This run uses the ASAP7 PDK with modified .lib files. The gates' delay, capacitance and power values were changed, so the results differ from those of the original ASAP7. The other PDK files (.lef, .gds, wire RC) are unchanged.

File: src/rtl/div_reconstruct_seq.sv
// Rebuilds numerator = quotient*divisor + remainder with a shift-add multiplier,
// flagging zero divisors and out-of-range remainders.
module div_reconstruct_seq #(
  parameter int QW = 16,
  parameter int DW = 8
) (
  input  logic               clk,
  input  logic               rst_n,
  input  logic               in_valid,
  output logic               in_ready,
  input  logic [QW-1:0]      quotient,
  input  logic [DW-1:0]      divisor,
  input  logic [DW-1:0]      remainder,
  output logic               out_valid,
  input  logic               out_ready,
  output logic [QW+DW-1:0]   numerator,
  output logic               div_zero,
  output logic               rem_err
);

  localparam int AW = QW + DW;
  localparam int CW = $clog2(DW + 1);

  typedef enum logic [1:0] {
    IDLE = 2'd0,
    MUL  = 2'd1,
    DONE = 2'd2
  } state_t;

  state_t          state_q, state_d;
  logic [CW-1:0]   count_q, count_d;
  logic [AW-1:0]   acc_q, acc_d;
  logic [AW-1:0]   mcand_q, mcand_d;
  logic [DW-1:0]   mplier_q, mplier_d;
  logic [AW-1:0]   numerator_q, numerator_d;
  logic            div_zero_q, div_zero_d;
  logic            rem_err_q, rem_err_d;
  logic            in_ready_q, in_ready_d;
  logic            out_valid_q, out_valid_d;

  // Next-state, datapath and registered-output computation.
  always_comb begin
    state_d     = state_q;
    count_d     = count_q;
    acc_d       = acc_q;
    mcand_d     = mcand_q;
    mplier_d    = mplier_q;
    numerator_d = numerator_q;
    div_zero_d  = div_zero_q;
    rem_err_d   = rem_err_q;
    case (state_q)
      IDLE: begin
        if (in_valid) begin
          state_d    = MUL;
          count_d    = {CW{1'b0}};
          acc_d      = {{QW{1'b0}}, remainder};
          mcand_d    = {{DW{1'b0}}, quotient};
          mplier_d   = divisor;
          div_zero_d = (divisor == {DW{1'b0}});
          rem_err_d  = (divisor != {DW{1'b0}}) && (remainder >= divisor);
        end else begin
          state_d = IDLE;
        end
      end
      MUL: begin
        // DW add cycles then one publish cycle: count==DW means all bits consumed.
        if (count_q == CW'(DW)) begin
          state_d     = DONE;
          numerator_d = acc_q;
        end else begin
          if (mplier_q[0]) begin
            acc_d = acc_q + mcand_q;
          end else begin
            acc_d = acc_q;
          end
          mcand_d  = mcand_q << 1;
          mplier_d = mplier_q >> 1;
          count_d  = count_q + CW'(1);
        end
      end
      DONE: begin
        if (out_ready) begin
          state_d = IDLE;
        end else begin
          state_d = DONE;
        end
      end
      default: begin
        state_d = IDLE;
      end
    endcase
    in_ready_d  = (state_d == IDLE);
    out_valid_d = (state_d == DONE);
  end

  // State and datapath registers; reset abandons any job in flight.
  always_ff @(posedge clk or negedge rst_n) begin
    if (!rst_n) begin
      state_q     <= IDLE;
      count_q     <= {CW{1'b0}};
      acc_q       <= {AW{1'b0}};
      mcand_q     <= {AW{1'b0}};
      mplier_q    <= {DW{1'b0}};
      numerator_q <= {AW{1'b0}};
      div_zero_q  <= 1'b0;
      rem_err_q   <= 1'b0;
      in_ready_q  <= 1'b1;
      out_valid_q <= 1'b0;
    end else begin
      state_q     <= state_d;
      count_q     <= count_d;
      acc_q       <= acc_d;
      mcand_q     <= mcand_d;
      mplier_q    <= mplier_d;
      numerator_q <= numerator_d;
      div_zero_q  <= div_zero_d;
      rem_err_q   <= rem_err_d;
      in_ready_q  <= in_ready_d;
      out_valid_q <= out_valid_d;
    end
  end

  assign in_ready  = in_ready_q;
  assign out_valid = out_valid_q;
  assign numerator = numerator_q;
  assign div_zero  = div_zero_q;
  assign rem_err   = rem_err_q;

endmodule

File: config.mk
export PLATFORM = asap7
export DESIGN_NAME = div_reconstruct_seq
export DESIGN_NICKNAME = d
export VERILOG_FILES = /design/src/rtl/div_reconstruct_seq.sv
export SDC_FILE = /design/constraint.sdc
export NUM_CORES = 1
export LEC_CHECK = 0
export BC_NLDM_LIB_FILES = /design/modified/asap7sc7p5t_AO_RVT_FF_nldm_211120.lib /design/modified/asap7sc7p5t_INVBUF_RVT_FF_nldm_220122.lib /design/modified/asap7sc7p5t_OA_RVT_FF_nldm_211120.lib /design/modified/asap7sc7p5t_SIMPLE_RVT_FF_nldm_211120.lib /design/modified/asap7sc7p5t_SEQ_RVT_FF_nldm_220123.lib
export BUFFER_PORTS_ARGS = -buffer_cell BUFx2_ASAP7_75t_R
export CAP_MARGIN = 20
export CORE_UTILIZATION = 55
export CORNER = BC
export DETAILED_ROUTE_END_ITERATION = 10
export PLACE_DENSITY = 0.86
export SETUP_SLACK_MARGIN = 50.0
export SKIP_CTS_REPAIR_TIMING = 1
export SLEW_MARGIN = 20
export SYNTH_ARGS = -nofsm -noshare
export SYNTH_HDL_FRONTEND = slang
export SYNTH_SLANG_ARGS = --single-unit
export TNS_END_PERCENT = 5
File: constraint.sdc
# times in ps, capacitances in fF
create_clock -name clk -period 670 [get_ports clk]
set_input_delay 100.5 -clock clk [delete_from_list [all_inputs] [get_ports clk]]
set_output_delay 100.5 -clock clk [all_outputs]
set_load 10 [all_outputs]
File: asap7_excerpts/config.mk
# Excerpt of asap7/config.mk
# The design's config.mk overrides what is set with ?=.
export DONT_USE_CELLS          = *x1p*_ASAP7* *xp*_ASAP7*
export DONT_USE_CELLS          += SDF* ICG*
export IO_PLACER_H             ?= M4
export IO_PLACER_V             ?= M5
export MIN_ROUTING_LAYER       ?= M2
export MIN_CLK_ROUTING_LAYER   ?= M4
export MAX_ROUTING_LAYER       ?= M7
File: asap7_excerpts/tech.lef
# Excerpt of asap7/lef/asap7_tech_1x_201209.lef
LAYER M2
  TYPE ROUTING ;
  DIRECTION HORIZONTAL ;
  WIDTH 0.018 ;
  PITCH 0.045 0.036 ;
END M2
LAYER M3
  TYPE ROUTING ;
  DIRECTION VERTICAL ;
  PITCH 0.036 ;
  WIDTH 0.018 ;
END M3
LAYER M4
  TYPE ROUTING ;
  DIRECTION HORIZONTAL ;
  PITCH 0.048 ;
  WIDTH 0.024 ;
END M4
LAYER M5
  TYPE ROUTING ;
  DIRECTION VERTICAL ;
  PITCH 0.048 ;
  WIDTH 0.024 ;
END M5
LAYER M6
  TYPE ROUTING ;
  DIRECTION HORIZONTAL ;
  PITCH 0.064 ;
  WIDTH 0.032 ;
END M6
LAYER M7
  TYPE ROUTING ;
  DIRECTION VERTICAL ;
  PITCH 0.064 ;
  WIDTH 0.032 ;
  TYPE ROUTING ;
  DIRECTION VERTICAL ;
END M7
# Excerpt of asap7/lef/asap7sc7p5t_28_R_1x_220121a.lef
SITE asap7sc7p5t
  CLASS CORE ;
  SIZE 0.054 BY 0.270 ;
END asap7sc7p5t
File: asap7_excerpts/setRC.tcl
# Excerpt of asap7/setRC.tcl
# kohm/um and fF/um, for estimates until the routed wires are extracted.
set_layer_rc -layer M2 -resistance 4.62311E-02 -capacitance 1.84542E-01
set_layer_rc -layer M3 -resistance 3.63251E-02 -capacitance 1.53955E-01
set_layer_rc -layer M4 -resistance 2.03083E-02 -capacitance 1.89434E-01
set_layer_rc -layer M5 -resistance 1.93005E-02 -capacitance 1.71593E-01
set_layer_rc -layer M6 -resistance 1.18619E-02 -capacitance 1.76146E-01
set_layer_rc -layer M7 -resistance 1.25311E-02 -capacitance 1.47030E-01
set_wire_rc -signal -resistance 3.23151E-02 -capacitance 1.73323E-01
set_wire_rc -clock -resistance 5.13971E-02 -capacitance 1.44549E-01
File: asap7_excerpts/modified/cells.lib
/* modified .lib (not the original values) */
/* An excerpt, not the whole library; the values are the modified ones that the flow read. It holds,
   for a selection of cell families, the type with the most total area after synthesis (run 1). Some
   cells of the worst setup path after synthesis (run 1) are included. Delay tables are given for
   some arcs of that path, cut to the rows and columns near its slews and loads. Where several
   tables fit an arc's edges, the slowest sets its delay; tables that set no delay on this path are
   left out. The other tables are samples, cut to their first index points. Units and nominal
   conditions, the same in each file, are given once. Everything else is left out. */
/* /design/modified/asap7sc7p5t_AO_RVT_FF_nldm_211120.lib (modified) */
library (asap7sc7p5t_AO_RVT_FF_nldm_211120) {
  delay_model : table_lookup;
  capacitive_load_unit (1,ff);
  leakage_power_unit : "1pW";
  time_unit : "1ps";
  voltage_unit : "1V";
  nom_voltage : 0.77;
  lu_table_template (delay_template_7x7_x1) {
    variable_1 : input_net_transition;
    variable_2 : total_output_net_capacitance;
  }
  cell (AO21x1_ASAP7_75t_R) {
    area : 0.08748;
    leakage_power () {
      value : 72.9934;
    }
    pin (Y) {
      direction : output;
      function : "(A1 * A2) + (B)";
      max_capacitance : 46.08;
    }
    pin (A1) {
      direction : input;
      capacitance : 0.663409;
    }
    pin (A2) {
      direction : input;
      capacitance : 0.678565;
    }
    pin (B) {
      direction : input;
      capacitance : 0.678875;
    }
  }
  cell (AOI211x1_ASAP7_75t_R) {
    area : 0.17496;
    pin (Y) {
      direction : output;
      function : "(!A1 * !B * !C) + (!A2 * !B * !C)";
      max_capacitance : 46.08;
      timing () {
        related_pin : "A2";
        timing_sense : negative_unate;
        timing_type : combinational;
        cell_fall (delay_template_7x7_x1) {
          index_1 ("20, 40");
          index_2 ("1.44, 2.88");
          values ( \
            "26.0149, 34.1889", \
            "33.2888, 42.5345" \
          );
        }
      }
    }
    pin (A1) {
      direction : input;
      capacitance : 0.979874;
    }
    pin (A2) {
      direction : input;
      capacitance : 1.06679;
    }
    pin (B) {
      direction : input;
      capacitance : 1.04333;
    }
    pin (C) {
      direction : input;
      capacitance : 1.13386;
    }
  }
}
/* /design/modified/asap7sc7p5t_INVBUF_RVT_FF_nldm_220122.lib (modified) */
library (asap7sc7p5t_INVBUF_RVT_FF_nldm_211120) {
  lu_table_template (delay_template_7x7_x1) {
    variable_1 : input_net_transition;
    variable_2 : total_output_net_capacitance;
  }
  cell (BUFx2_ASAP7_75t_R) {
    area : 0.0729;
    leakage_power () {
      value : 65.2339;
    }
    pin (Y) {
      direction : output;
      function : "A";
      max_capacitance : 92.16;
      timing () {
        related_pin : "A";
        timing_sense : positive_unate;
        timing_type : combinational;
        cell_fall (delay_template_7x7_x1) {
          index_1 ("5, 10, 20, 40, 80, 160");
          index_2 ("2.88, 5.76, 11.52");
          values ( \
            "18.4145, 22.9168, 31.1083", \
            "20.3492, 24.8169, 33.006", \
            "24.0477, 28.5186, 36.6579", \
            "29.8107, 34.4341, 42.6802", \
            "37.8401, 42.5908, 51.0653", \
            "48.98, 54.1616, 62.8037" \
          );
        }
      }
    }
    pin (A) {
      direction : input;
      capacitance : 0.727073;
    }
  }
  cell (INVx1_ASAP7_75t_R) {
    area : 0.04374;
    leakage_power () {
      value : 34.8993;
    }
    pin (Y) {
      direction : output;
      function : "!A";
      max_capacitance : 46.08;
    }
    pin (A) {
      direction : input;
      capacitance : 0.738413;
    }
  }
  cell (INVx2_ASAP7_75t_R) {
    area : 0.05832;
    pin (Y) {
      direction : output;
      function : "!A";
      max_capacitance : 92.16;
      timing () {
        related_pin : "A";
        timing_sense : negative_unate;
        timing_type : combinational;
        cell_rise (delay_template_7x7_x1) {
          index_1 ("20, 40");
          index_2 ("2.88, 5.76, 11.52, 23.04");
          values ( \
            "10.8124, 15.2053, 22.5301, 37.0035", \
            "14.3531, 20.3137, 29.1297, 43.8765" \
          );
        }
      }
    }
    pin (A) {
      direction : input;
      capacitance : 1.42609;
    }
  }
}
/* /design/modified/asap7sc7p5t_OA_RVT_FF_nldm_211120.lib (modified) */
library (asap7sc7p5t_OA_RVT_FF_nldm_211120) {
  lu_table_template (delay_template_7x7_x1) {
    variable_1 : input_net_transition;
    variable_2 : total_output_net_capacitance;
  }
  power_lut_template (power_template_7x7_x1) {
    variable_1 : input_transition_time;
    variable_2 : total_output_net_capacitance;
  }
  cell (OA211x2_ASAP7_75t_R) {
    area : 0.11664;
    pin (Y) {
      direction : output;
      function : "(A1 * B * C) + (A2 * B * C)";
      max_capacitance : 92.16;
      timing () {
        related_pin : "C";
        timing_sense : positive_unate;
        timing_type : combinational;
        when : "(A1 * A2 * B)";
        cell_fall (delay_template_7x7_x1) {
          index_1 ("20, 40, 80");
          index_2 ("1.44, 2.88");
          values ( \
            "31.9513, 34.8739", \
            "39.046, 41.9706", \
            "51.105, 54.2167" \
          );
        }
      }
    }
    pin (A1) {
      direction : input;
      capacitance : 0.530343;
    }
    pin (A2) {
      direction : input;
      capacitance : 0.559011;
    }
    pin (B) {
      direction : input;
      capacitance : 0.428277;
    }
    pin (C) {
      direction : input;
      capacitance : 0.438316;
    }
  }
  cell (OA21x2_ASAP7_75t_R) {
    area : 0.10206;
    leakage_power () {
      value : 78.1394;
    }
    pin (Y) {
      direction : output;
      function : "(A1 * B) + (A2 * B)";
      max_capacitance : 92.16;
      internal_power () {
        related_pin : "B";
        when : "(!A1 * A2)";
        rise_power (power_template_7x7_x1) {
          index_1 ("5, 10, 20");
          index_2 ("1.44, 2.88, 5.76");
          values ( \
            "0.227733, 0.238272, 0.250016", \
            "0.221545, 0.231384, 0.243753", \
            "0.216556, 0.223598, 0.227935" \
          );
        }
      }
    }
    pin (A1) {
      direction : input;
      capacitance : 0.60599;
    }
    pin (A2) {
      direction : input;
      capacitance : 0.63552;
    }
    pin (B) {
      direction : input;
      capacitance : 0.623595;
    }
  }
}
/* /design/modified/asap7sc7p5t_SIMPLE_RVT_FF_nldm_211120.lib (modified) */
library (asap7sc7p5t_SIMPLE_RVT_FF_nldm_250407) {
  lu_table_template (delay_template_7x7) {
    variable_1 : input_net_transition;
    variable_2 : total_output_net_capacitance;
  }
  power_lut_template (power_template_7x7) {
    variable_1 : input_transition_time;
    variable_2 : total_output_net_capacitance;
  }
  cell (AND2x2_ASAP7_75t_R) {
    area : 0.08748;
    cell_leakage_power : 85.9061;
    leakage_power () {
      value : 85.9061;
    }
    pin (Y) {
      direction : output;
      function : "(A * B)";
      max_capacitance : 92.16;
    }
    pin (A) {
      direction : input;
      capacitance : 0.656011;
    }
    pin (B) {
      direction : input;
      capacitance : 0.669333;
    }
  }
  cell (AND3x1_ASAP7_75t_R) {
    area : 0.08748;
    pin (Y) {
      direction : output;
      function : "(A * B * C)";
      max_capacitance : 46.08;
      timing () {
        related_pin : "C";
        timing_sense : positive_unate;
        timing_type : combinational;
        cell_fall (delay_template_7x7) {
          index_1 ("5, 10");
          index_2 ("0.72, 1.44");
          values ( \
            "8.79456, 10.2988", \
            "10.0891, 11.5913" \
          );
        }
      }
    }
    pin (A) {
      direction : input;
      capacitance : 0.757854;
    }
    pin (B) {
      direction : input;
      capacitance : 0.710439;
    }
    pin (C) {
      direction : input;
      capacitance : 0.748684;
    }
  }
  cell (MAJx2_ASAP7_75t_R) {
    area : 0.13122;
    cell_leakage_power : 109.878;
    leakage_power () {
      value : 109.878;
    }
    pin (Y) {
      direction : output;
      function : "(A * B) + (A * C) + (B * C)";
      max_capacitance : 92.16;
      timing () {
        related_pin : "A";
        timing_sense : positive_unate;
        timing_type : combinational;
        cell_rise (delay_template_7x7) {
          index_1 ("5, 10, 20");
          index_2 ("1.44, 2.88");
          values ( \
            "13.0617, 15.0825", \
            "14.1969, 16.2146", \
            "16.4426, 18.4543" \
          );
        }
      }
    }
    pin (A) {
      direction : input;
      capacitance : 0.693093;
    }
    pin (B) {
      direction : input;
      capacitance : 1.31323;
    }
    pin (C) {
      direction : input;
      capacitance : 1.13091;
    }
  }
  cell (NAND2x1_ASAP7_75t_R) {
    area : 0.08748;
    cell_leakage_power : 62.0694;
    leakage_power () {
      value : 62.0694;
    }
    pin (Y) {
      direction : output;
      function : "(!A) + (!B)";
      max_capacitance : 46.08;
      timing () {
        related_pin : "A";
        timing_sense : negative_unate;
        timing_type : combinational;
        cell_rise (delay_template_7x7) {
          index_1 ("5, 10");
          index_2 ("0.72, 1.44");
          values ( \
            "7.28964, 9.17177", \
            "8.83034, 10.7237" \
          );
        }
      }
      internal_power () {
        related_pin : "B";
        rise_power (power_template_7x7) {
          index_1 ("5, 10, 20");
          index_2 ("0.72, 1.44");
          values ( \
            "0.279711, 0.305815", \
            "0.255113, 0.277761", \
            "0.246417, 0.259966" \
          );
        }
      }
    }
    pin (A) {
      direction : input;
      capacitance : 1.57531;
    }
    pin (B) {
      direction : input;
      capacitance : 1.5776;
    }
  }
  cell (NOR2x1_ASAP7_75t_R) {
    area : 0.08748;
    cell_leakage_power : 51.8364;
    leakage_power () {
      value : 51.8364;
    }
    pin (Y) {
      direction : output;
      function : "(!A * !B)";
      max_capacitance : 46.08;
      timing () {
        related_pin : "A";
        timing_sense : negative_unate;
        timing_type : combinational;
        cell_rise (delay_template_7x7) {
          index_1 ("5, 10, 20");
          index_2 ("0.72, 1.44, 2.88");
          values ( \
            "5.76612, 7.3715, 10.5114", \
            "6.80184, 8.45846, 11.6141", \
            "8.13618, 10.1113, 13.6177" \
          );
        }
      }
    }
    pin (A) {
      direction : input;
      capacitance : 1.45985;
    }
    pin (B) {
      direction : input;
      capacitance : 1.47961;
    }
  }
  cell (OR3x1_ASAP7_75t_R) {
    area : 0.08748;
    cell_leakage_power : 38.5876;
    leakage_power () {
      value : 38.5876;
    }
    pin (Y) {
      direction : output;
      function : "(A) + (B) + (C)";
      max_capacitance : 46.08;
      timing () {
        related_pin : "A";
        timing_sense : positive_unate;
        timing_type : combinational;
        cell_rise (delay_template_7x7) {
          index_1 ("5, 10");
          index_2 ("0.72, 1.44, 2.88");
          values ( \
            "8.38785, 10.1355, 13.4113", \
            "9.56945, 11.3193, 14.6014" \
          );
        }
      }
    }
    pin (A) {
      direction : input;
      capacitance : 0.862877;
    }
    pin (B) {
      direction : input;
      capacitance : 0.809407;
    }
    pin (C) {
      direction : input;
      capacitance : 0.853074;
    }
  }
  cell (TIEHIx1_ASAP7_75t_R) {
    area : 0.04374;
    cell_leakage_power : 0.864846;
    leakage_power () {
      value : 0.864846;
    }
    pin (H) {
      direction : output;
      function : "1";
    }
  }
  cell (XOR2x2_ASAP7_75t_R) {
    area : 0.16038;
    cell_leakage_power : 82.0144;
    leakage_power () {
      value : 82.0144;
    }
    pin (Y) {
      direction : output;
      function : "(A * !B) + (!A * B)";
      max_capacitance : 92.16;
      timing () {
        related_pin : "A";
        timing_sense : non_unate;
        timing_type : combinational;
        cell_rise (delay_template_7x7) {
          index_1 ("5, 10");
          index_2 ("1.44, 2.88");
          values ( \
            "33.5634, 37.3197", \
            "35.6954, 39.4577" \
          );
        }
      }
    }
    pin (A) {
      direction : input;
      capacitance : 1.04562;
    }
    pin (B) {
      direction : input;
      capacitance : 1.13583;
    }
  }
}
/* /design/modified/asap7sc7p5t_SEQ_RVT_FF_nldm_220123.lib (modified) */
library (asap7sc7p5t_SEQ_RVT_FF_nldm_220123) {
  lu_table_template (delay_template_7x7) {
    variable_1 : input_net_transition;
    variable_2 : total_output_net_capacitance;
  }
  power_lut_template (passive_power_template_7x1) {
    variable_1 : input_transition_time;
  }
  cell (DFFASRHQNx1_ASAP7_75t_R) {
    area : 0.37908;
    leakage_power () {
      value : 108.682;
    }
    pin (QN) {
      direction : output;
      function : "IQN";
      max_capacitance : 46.08;
      timing () {
        related_pin : "CLK";
        timing_sense : non_unate;
        timing_type : rising_edge;
        cell_rise (delay_template_7x7) {
          index_1 ("5, 10");
          index_2 ("0.72, 1.44");
          values ( \
            "28.0774, 30.7616", \
            "29.2288, 31.9208" \
          );
        }
      }
    }
    pin (CLK) {
      direction : input;
      capacitance : 0.739633;
      internal_power () {
        when : "(!D * !RESETN * !SETN * !QN)";
        rise_power (passive_power_template_7x1) {
          index_1 ("5, 10, 20");
          values ( \
            "0.317775, 0.313177, 0.308723" \
          );
        }
      }
    }
    pin (D) {
      direction : input;
      capacitance : 0.916441;
    }
    pin (RESETN) {
      direction : input;
      capacitance : 1.18028;
    }
    pin (SETN) {
      direction : input;
      capacitance : 1.71176;
    }
    ff (IQN,IQNN) {
      clear : "!SETN";
      clocked_on : "CLK";
      next_state : "!D";
      preset : "!RESETN";
    }
  }
}
The following results are with the modified .lib, not the original.
Use of the excerpt's cells after synthesis (run 1).
Instances and area: DFFASRHQNx1 (count 89, area 33.738 µm²); NAND2x1 (count 56, area 4.899 µm²); OA21x2 (count 48, area 4.899 µm²); AO21x1 (count 48, area 4.199 µm²); OA211x2 (count 35, area 4.082 µm²); XOR2x2 (count 21, area 3.368 µm²); INVx1 (count 74, area 3.237 µm²); OR3x1 (count 26, area 2.274 µm²); BUFx2 (count 31, area 2.260 µm²); AND2x2 (count 21, area 1.837 µm²); AND3x1 (count 21, area 1.837 µm²); NOR2x1 (count 19, area 1.662 µm²); AOI211x1 (count 9, area 1.575 µm²); MAJx2 (count 12, area 1.575 µm²); INVx2 (count 1, area 0.058 µm²); TIEHIx1 (count 1, area 0.044 µm²); types not in the excerpt (38) (count 202, area 26.842 µm²); all cells (count 714, area 98.386 µm²).

Slew, load and delay along the worst setup path after synthesis (run 1). OpenSTA, ideal clock, no wires.

Kind: input to register. Input arrival: 100.5 ps.

Arc by arc: AND3x1 (arc C->Y, transitions fall->fall, slew at the input 0.0 ps, fanout 1, load capacitance 0.73 fF, cell delay 7.5 ps); BUFx2 (arc A->Y, transitions fall->fall, slew at the input 5.0 ps, fanout 9, load capacitance 9.19 fF, cell delay 27.8 ps); INVx2 (arc A->Y, transitions fall->rise, slew at the input 30.1 ps, fanout 8, load capacitance 6.84 fF, cell delay 19.3 ps); AOI211x1 (arc A2->Y, transitions rise->fall, slew at the input 25.4 ps, fanout 4, load capacitance 2.53 fF, cell delay 34.4 ps); BUFx2 (arc A->Y, transitions fall->fall, slew at the input 47.4 ps, fanout 10, load capacitance 7.85 fF, cell delay 38.9 ps); OA211x2 (arc C->Y, transitions fall->fall, slew at the input 27.5 ps, fanout 1, load capacitance 0.57 fF, cell delay 32.8 ps); AO221x1 (arc C->Y, transitions fall->fall, slew at the input 9.1 ps, fanout 1, load capacitance 0.91 fF, cell delay 31.0 ps).

Data arrival time: 292.2 ps. Data required time: 664.7 ps. Setup slack: 372.4 ps.

The following results are with the modified .lib, not the original.
==> summary.md, run 1 <==
| Metric | Value |
|---|---|
| Synth cell types | `54` |
| RePlAce Congestion | `0.566` |
| Worst skew pair latency | `67 ps` |
| Final core occ | `61.7%` |
| Synth area leader | `DFFASRHQNx1` |
| DR WL/cell | `2.10 um` |
| Vias in the first global route | `6325` |
| Wirelength, routed | `1960 um` |
| Startpoint Class | `flop` |
| Worst-margin pin slew | `205 ps` |
| Clock Path Buffers | `2` |
| Reg2reg start | `count_q[3]$_DFFE_PN0P_` |
| Largest net degree at the start of global routing | `60` |
| Cell Chain, Critical Path | `INVx1 > AND4x1 > NOR2x1 > NOR2x1 > BUFx3 > INVx1 > OA211x2 > AOI21x1` |
| CP top delay family | `buffers and inverters` |
| Root Driver | `BUFx4` |
| Final Slew Violations | `0` |
| Vias | `7140` |
| DRC viols | `0` |
| Share of cells above drive strength 1 | `34.5%` |
| Die Y | `15.4 um` |
| Worst stage delay on the critical path | `85 ps` |
| Placed cell areas | `106 um2` |
| Crit. Startpoint | `count_q[3]$_DFFE_PN0P_` |
| Final HPWL DP | `1480 um` |
| Endpoints failing setup | `0` |
| Synth top area share | `34.3%` |
| Yosys warning count | `1` |
| DRT iter0 DRCs | `240` |
| Lkg Pwr | `39.5 nW` |
| Fin crit share | `60.2%` |
| Die area | `236 um2` |
| Post-synthesis sequential area ratio | `34.3%` |
| Final ANT Viol Nets | `0` |
| Slowest stage cell, crit path | `INVx1` |
| Post-synth ARST share | `100%` |
| Top post-synthesis cells by area | `DFFASRHQNx1, NAND2x1, OA21x2` |
| Area delta synth->final | `10.6%` |
| Yosys reg bits | `89` |
| Hold Crit Class | `reg -> reg` |
| Clock tree sinks | `89` |
| Congestion Overflow GR | `0` |
| Post-Syn Area per Cell | `0.138 um2` |
| CTS Buf Count | `9` |
| Setup CP Type | `reg -> reg` |
| Final min period | `404 ps` |
| CP max FO | `31` |
| Synthesized area | `98.4 um2` |
| Layout Nets | `865` |
| CTS tree | `done` |
| Status | `finished, final reports clean` |
| MaxCap Viol Count | `0` |
| IO Pins | `64` |
| WP data arrival | `456 ps` |
| Fmax | `2.48 GHz` |
| Synth Flop Type | `DFFASRHQNx1` |
| CP required | `723 ps` |
| Wire length of the first global-routing pass | `3140 um` |
| Maximum vdd drop | `4530 uV` |
| Buf+Inv Stages, Crit Path | `3` |
| Core area | `176 um2` |
| FP Rows | `49` |
| Most frequent cells in the layout | `DFFASRHQNx1, TIEHIx1, INVx1, BUFx2, NAND2x1` |
| Rel. slew slack | `35.9%` |
| Post-route cell area | `109 um2` |
| Reg clk slew, reported paths | `36 ps` |
| Number of vias per cell | `7.67` |
| Ant diodes | `0` |
| DRT Pass-1 Iters | `3` |
| Fin. Hold Viols | `0` |
| RSZ-0062 raised after global routing | `no` |
| Mapped Cells | `714` |
| IO Port Bufs | `63` |
| H-tree Lvls | `3` |
| Setup TNS | `0 ps` |
| Chip width | `15.4 um` |
| Clock skew | `7.52 ps` |
| Hold Path Origin | `rem_err$_DFFE_PN0P_` |
| CP endpoint kind | `flop` |
| All-Layer GR Usage | `10.4%` |
| Initial Utilization | `55.8%` |
| Fillers | `941` |
| Power Dens Cells | `19300 nW/um2` |
[sequential cells by signal (all words and copies together) (netlist names)]
| name | cells |
|---|---|
| acc_q | 24 |
| count_q | 4 |
| div_zero | 1 |
| in_ready | 1 |
| mcand_q | 24 |
| mplier_q | 8 |
| numerator | 24 |
| out_valid | 1 |
| rem_err | 1 |
| state_q | 1 |
[synthesized netlist by cell type (7+ instances only)]
cell          n
BUFx2        31
BUFx6f        7
OR4x1         9
OAI22x1       8
OR2x2        16
MAJx2        12
INVx1        74
NOR2x1       19
OA211x2      35
OR3x1        26
XOR2x2       21
AOI211x1      9
AND4x1        7
BUFx3         7
OAI21x1      31
XNOR2x2      18
AND3x1       21
NAND2x1      56
BUFx4f        8
AO21x1       48
AND2x2       21
DFFASRHQNx1  89
OA21x2       48
AOI21x1      28
[through the flow]
stage                     std cells  hold WS [ps]  power (mW)  worst slack [ps]
after floorplan                 802          30.2        1.85               372
after global placement          913          32.5        1.93               289
after detailed placement        915          31.7        1.94               286
after CTS                       931          32.2        2.10               288
after global routing            931          32.7        2.17               264
final                           931          32.4        2.11               266
[area by class of cell]
| type | instances | area [um2] | area share, % |
|---|---|---|---|
| clock buffer | 9 | 0.919 | 0.844 |
| inverter | 75 | 3.30 | 3.03 |
| tie | 89 | 3.89 | 3.58 |
| multi-input combinational | 495 | 56.4 | 51.9 |
| clock inverter | 7 | 1.87 | 1.71 |
| sequential | 89 | 33.7 | 31.0 |
| timing repair buffer | 69 | 5.83 | 5.36 |
| tap | 98 | 2.86 | 2.63 |
[worst paths after layout]
kind	end	slack, ps	cells past startpoint
worst max-delay path	mplier_q[3]$_DFFE_PN0P_	266	8
worst min-delay path	rem_err$_DFFE_PN0P_	32	1
worst max register to register	mplier_q[3]$_DFFE_PN0P_	266	8
worst min register to register	rem_err$_DFFE_PN0P_	32	1
max in group asynchronous	mcand_q[20]$_DFFE_PN0P_	497	3
min in group asynchronous	acc_q[23]$_DFFE_PN0P_	38	1
[report_power, final]
group	total [mW]	internal (mW)	switching, mW
clock network	0.157	0.0455	0.111
logic	1.43	0.642	0.790
registers	0.516	0.332	0.185
total	2.11	1.02	1.09
[routing by layer]
metal  vias to the layer above  global-route usage [%]  wire, um
M1                        2621                       -         -
M2                        4033                    23.7       706
M3                         444                    22.0      1020
M4                          42                    2.68       185
M5                           0                    2.21        39
M6                           0                       0         0
M7                           -                       0         0
[logic make-up after synthesis]
kind of cell | after synthesis | synth area share (%)
other | 1 | 0.0445
adders and majority gates | 13 | 1.81
buffers and inverters | 129 | 8.36
and+or+nand+nor | 192 | 18.1
DFF | 89 | 34.3
xor gates and xnor gates | 43 | 7.07
AOI/OAI and AO/OA | 247 | 30.3
Note: power is estimated with default switching activity, not from simulation.
==> run 2, diff against run 1 <==
--- a/config.mk
+++ b/config.mk
@@ -11,7 +11,7 @@
 export CORE_UTILIZATION = 55
 export CORNER = BC
 export DETAILED_ROUTE_END_ITERATION = 10
-export PLACE_DENSITY = 0.86
+export PLACE_DENSITY = 0.89
 export SETUP_SLACK_MARGIN = 50.0
 export SKIP_CTS_REPAIR_TIMING = 1
 export SLEW_MARGIN = 20
==> constraint.sdc (replaced) <==
# times in ps, capacitances in fF
create_clock -name clk -period 330 [get_ports clk]
set_input_delay 49.5 -clock clk [delete_from_list [all_inputs] [get_ports clk]]
set_output_delay 49.5 -clock clk [all_outputs]
set_load 10 [all_outputs]
The following results are with the modified .lib, not the original.
==> summary.md, run 2 (synthesis gave the netlist of run 1 again) <==
| Metric | Value |
|---|---|
| Die Y | `15.4 um` |
| Area delta synth->final | `10.3%` |
| Fin crit share | `84.7%` |
| Final Slew Violations | `0` |
| FP Rows | `49` |
| CTS Buf Count | `9` |
| Vias | `7118` |
| Setup CP Type | `reg -> reg` |
| Wirelength, routed | `1950 um` |
| Fmax | `3.58 GHz` |
| Worst skew pair latency | `66 ps` |
| H-tree Lvls | `3` |
| Worst stage delay on the critical path | `60 ps` |
| Setup TNS | `0 ps` |
| RePlAce Congestion | `0.598` |
| Largest net degree at the start of global routing | `52` |
| Final ANT Viol Nets | `0` |
| Chip width | `15.4 um` |
| Wire length of the first global-routing pass | `3100 um` |
| Fin. Hold Viols | `0` |
| IO Pins | `64` |
| DRC viols | `0` |
| CP endpoint kind | `flop` |
| Share of cells above drive strength 1 | `35.0%` |
| Most frequent cells in the layout | `DFFASRHQNx1, TIEHIx1, INVx1, BUFx2, NAND2x1` |
| M3 Wirelength | `1030 um` |
| Worst-margin pin slew | `174 ps` |
| Endpoints failing setup | `0` |
| MaxCap Viol Count | `0` |
| Routed wl M4 | `219 um` |
| DRT iter0 DRCs | `254` |
| Status | `finished, final reports clean` |
| Cell Chain, Critical Path | `INVx1 > NAND2x2 > BUFx3 > OR3x1 > XOR2x2 > AND2x2` |
| Vias in the first global route | `6391` |
| CP max FO | `51` |
| Clock Path Buffers | `2` |
| Root Driver | `BUFx4` |
| Power Dens Cells | `39300 nW/um2` |
| Ant diodes | `0` |
| Core area | `176 um2` |
| M2 wire length | `656 um` |
| Reg clk slew, reported paths | `35 ps` |
| Lkg Pwr | `39.3 nW` |
| CP required | `389 ps` |
| Die area | `236 um2` |
| Rel. slew slack | `45.7%` |
| Clock tree sinks | `89` |
| Number of vias per cell | `7.60` |
| Layout Nets | `872` |
| Initial Utilization | `55.8%` |
| All-Layer GR Usage | `10.3%` |
| Slowest stage cell, crit path | `BUFx3` |
| Congestion Overflow GR | `0` |
| DR WL/cell | `2.08 um` |
| Final min period | `280 ps` |
| Startpoint Class | `flop` |
| DRT Pass-1 Iters | `4` |
| CTS tree | `done` |
| Clock skew | `6.47 ps` |
| IO Port Bufs | `63` |
| Final core occ | `61.5%` |
| Hold Crit Class | `in -> reg` |
| RSZ-0062 raised after global routing | `yes` |
| WP data arrival | `339 ps` |
| Maximum vdd drop | `10700 uV` |
| Final HPWL DP | `1470 um` |
## run 2: cell types whose count changed in the layout (fill, tap and decap cells not counted)
cell / before / now
INVx5: 0 / 1
INVx4: 1 / 0
BUFx2: 62 / 65
BUFx6f: 0 / 2
INVx1: 74 / 73
INVx3: 0 / 1
CKINVDCx10: 0 / 1
CKINVDCx11: 1 / 0
BUFx3: 5 / 9
BUFx24: 2 / 0
CKINVDCx8: 2 / 1
## run 2: per-layer routing
metal / vias up / part of all wire, % / GRT usage [%]
M6: 0 / 0 / 0
M3: 460 / 53 / 21.9
M1: 2634 / - / -
M4: 47 / 11 / 2.61
M5: 0 / 2.2 / 2.04
M7: - / 0 / 0
M2: 3977 / 34 / 23.3
## run 2: path summary, 6_finish.rpt
| path | cells after the start | slack [ps] | startpoint | to |
|---|---|---|---|---|
| max in group asynchronous | 3 | 212 | rst_n | mcand_q[5]$_DFFE_PN0P_ |
| min in group asynchronous | 2 | 11 | rst_n | numerator[19]$_DFFE_PN0P_ |
| hold / removal | 3 | 5 | divisor[7] | mplier_q[7]$_DFFE_PN0P_ |
| setup / recovery | 6 | 50 | state_q[0]$_DFF_PN0_ | count_q[2]$_DFFE_PN0P_ |
| setup reg to reg | 6 | 50 | state_q[0]$_DFF_PN0_ | count_q[2]$_DFFE_PN0P_ |
| hold reg to reg | 1 | 32 | rem_err$_DFFE_PN0P_ | rem_err$_DFFE_PN0P_ |
## run 2: cell type report
class / instances / area, um2
Clock buffer: 9 / 0.919
Inverter: 75 / 3.31
Clock inverter: 6 / 1.55
Tap cell: 98 / 2.86
Sequential cell: 89 / 33.7
Tie cell: 89 / 3.89
Multi-Input combinational cell: 495 / 56.4
Fill cell: 916 / 67.9
Timing Repair Buffer: 76 / 5.82
## run 2: report_power, final
group | total (mW) | internal, mW | switching, mW
logic | 2.93 | 1.31 | 1.62
clock network | 0.304 | 0.0888 | 0.216
registers | 1.04 | 0.673 | 0.362
## run 2: worst max-delay path: cells and delay by family, from the launching register on
kind,cells,cell delay (ps)
flip-flops,1,40
AND/OR/NAND/NOR,3,75
buffers and inverters,2,94
XOR/XNOR,1,40
## run 2: per-stage QoR
stage / setup slack, ps / hold WS, ps / area [um2] / power, mW / instances
2_1_floorplan: 75.2 / 29.9 / 102 / 3.75 / 802
4_1_cts: 50.2 / 0.0515 / 108 / 4.25 / 933
3_3_place_gp: 60.2 / 31.6 / 106 / 3.92 / 918
3_5_place_dp: 56.3 / 31.5 / 106 / 3.95 / 918
6_report: 50.3 / 4.93 / 109 / 4.27 / 937
5_1_grt: 46.8 / 1.60 / 109 / 4.40 / 937
==> run 3, diff against run 2 <==
==> constraint.sdc (replaced) <==
# times in ps, capacitances in fF
create_clock -name clk -period 250 [get_ports clk]
set_input_delay 37.5 -clock clk [delete_from_list [all_inputs] [get_ports clk]]
set_output_delay 37.5 -clock clk [all_outputs]
set_load 10 [all_outputs]
The following results are with the modified .lib, not the original.
==> summary.md, run 3 (synthesis gave the netlist of run 1 again) <==
| Metric | Value |
|---|---|
| Clock Path Buffers | `2` |
| M4 GRT Util | `2.69%` |
| Largest net degree at the start of global routing | `46` |
| CP max FO | `7` |
| Final min period | `262 ps` |
| H-tree Lvls | `3` |
| Final ANT Viol Nets | `0` |
| Pre-CTS WS | `-6.21 ps` |
| Status | `finished with violations` |
| CP endpoint kind | `flop` |
| Chip width | `15.4 um` |
| All-Layer GR Usage | `11.0%` |
| Worst reg2reg path depth | `7` |
| Ant diodes | `0` |
| Layout Nets | `947` |
| M3 usage | `24.2%` |
| Vias in the first global route | `6902` |
| Wirelength, routed | `2130 um` |
| Congestion Overflow GR | `0` |
| Final Slew Violations | `0` |
| CP required | `304 ps` |
| Fin. Hold Viols | `0` |
| Lkg Pwr | `44.7 nW` |
| Sw Pwr | `3.04 mW` |
| Worst-margin pin slew | `92.6 ps` |
| WP data arrival | `316 ps` |
| Share of cells above drive strength 1 | `41.1%` |
| IO Port Bufs | `63` |
| Wire length of the first global-routing pass | `3310 um` |
| Setup CP Type | `reg -> reg` |
| Vias | `7563` |
| Most used routing layer in global routing | `M3` |
| Cell Int Power | `3.05 mW` |
| Area delta synth->final | `18.3%` |
| RePlAce Congestion | `0.585` |
| Failing checks | `negative setup slack` |
| Core area | `176 um2` |
| Fin Hold WS | `3.44 ps` |
| Final HPWL DP | `1670 um` |
| CTS Buf Count | `9` |
| Rel. slew slack | `71.1%` |
| Fmax | `3.82 GHz` |
| DRT Pass-1 Iters | `4` |
| Die area | `236 um2` |
| CTS tree | `done` |
| Reg clk slew, reported paths | `34 ps` |
| Clock power share | `6.7%` |
| Hold Path Cell Cnt | `3` |
| Clock skew | `5.83 ps` |
| Hold Crit Class | `in -> reg` |
| DRC viols | `0` |
| Root Driver | `BUFx4` |
| Number of vias per cell | `7.47` |
| Switching Share | `49.9%` |
| FP Rows | `49` |
| IO Pins | `64` |
| Startpoint Class | `flop` |
| RSZ-0062 raised after global routing | `yes` |
| Worst skew pair latency | `66 ps` |
| Register share of total power | `19.7%` |
| Die Y | `15.4 um` |
| Initial Utilization | `55.8%` |
| Fin crit share | `105%` |
| Maximum vdd drop | `15800 uV` |
| Most frequent cells in the layout | `DFFASRHQNx1, TIEHIx1, BUFx3, INVx1, BUFx2` |
| Final WS setup | `-12.0 ps` |
| Endpoints failing setup | `9` |
| Clock tree sinks | `89` |
| M2 usage | `23.8%` |
| Power Dens Cells | `52300 nW/um2` |
| Combinational share of power | `73.6%` |
| MaxCap Viol Count | `0` |
| DRT iter0 DRCs | `252` |
| DR WL/cell | `2.11 um` |
-- run 3: worst paths after layout --
check / start / end / slack [ps]
setup / recovery: acc_q[2]$_DFFE_PN0P_ / acc_q[23]$_DFFE_PN0P_ / -12
hold / removal: quotient[0] / mcand_q[0]$_DFFE_PN0P_ / 3
setup reg to reg: acc_q[2]$_DFFE_PN0P_ / acc_q[23]$_DFFE_PN0P_ / -12
hold reg to reg: rem_err$_DFFE_PN0P_ / rem_err$_DFFE_PN0P_ / 32
max in group asynchronous: rst_n / numerator[7]$_DFFE_PN0P_ / 200
min in group asynchronous: rst_n / acc_q[19]$_DFFE_PN0P_ / 13
-- run 3: per-stage QoR --
step / instance area (um2) / setup TNS, ps / cells / total power, mW / util, %
4_1_cts: 115 / -49.3 / 1001 / 6.01 / 65.3
3_3_place_gp: 113 / -2.64 / 986 / 5.55 / 63.8
2_1_floorplan: 102 / -3.12 / 802 / 4.96 / -
6_report: 116 / -37.2 / 1012 / 6.09 / 66.0
5_1_grt: 116 / -86.6 / 1012 / 6.25 / 66.0
3_5_place_dp: 113 / -13.1 / 986 / 5.61 / 63.8
-- run 3: metal layers --
metal	vias up	share of wire [%]	routed length [um]
M7	-	0	0
M6	0	0	0
M5	0	2.6	55
M4	55	12	247
M3	543	54	1140
M2	4179	32	687
M1	2786	-	-
-- run 3: cell type report --
cell class / instances / area (um2)
Timing Repair Buffer: 151 / 13.3
Clock inverter: 6 / 1.74
Fill cell: 848 / 60.0
Tap cell: 98 / 2.86
Clock buffer: 9 / 0.919
Sequential cell: 89 / 33.7
Tie cell: 89 / 3.89
Multi-Input combinational cell: 495 / 56.6
Inverter: 75 / 3.34
-- run 3: power by group through the flow --
| stage | registers [mW] | logic, mW | clock network [mW] |
|---|---|---|---|
| 5_1_grt | 1.22 | 4.61 | 0.421 |
| 4_1_cts | 1.20 | 4.40 | 0.403 |
| 3_3_place_gp | 1.20 | 4.34 | 0 |
| 2_1_floorplan | 1.11 | 3.84 | 0 |
| 3_5_place_dp | 1.22 | 4.39 | 0 |
| 6_report | 1.20 | 4.48 | 0.405 |
-- run 3: critical path, cell delays in order (launching register included) --
cell         delay (ps)
DFFASRHQNx1          50
OA211x2              32
OR5x2                36
AOI211x1             34
OA31x2               35
OR3x1                17
AND5x1               24
AO221x2              23
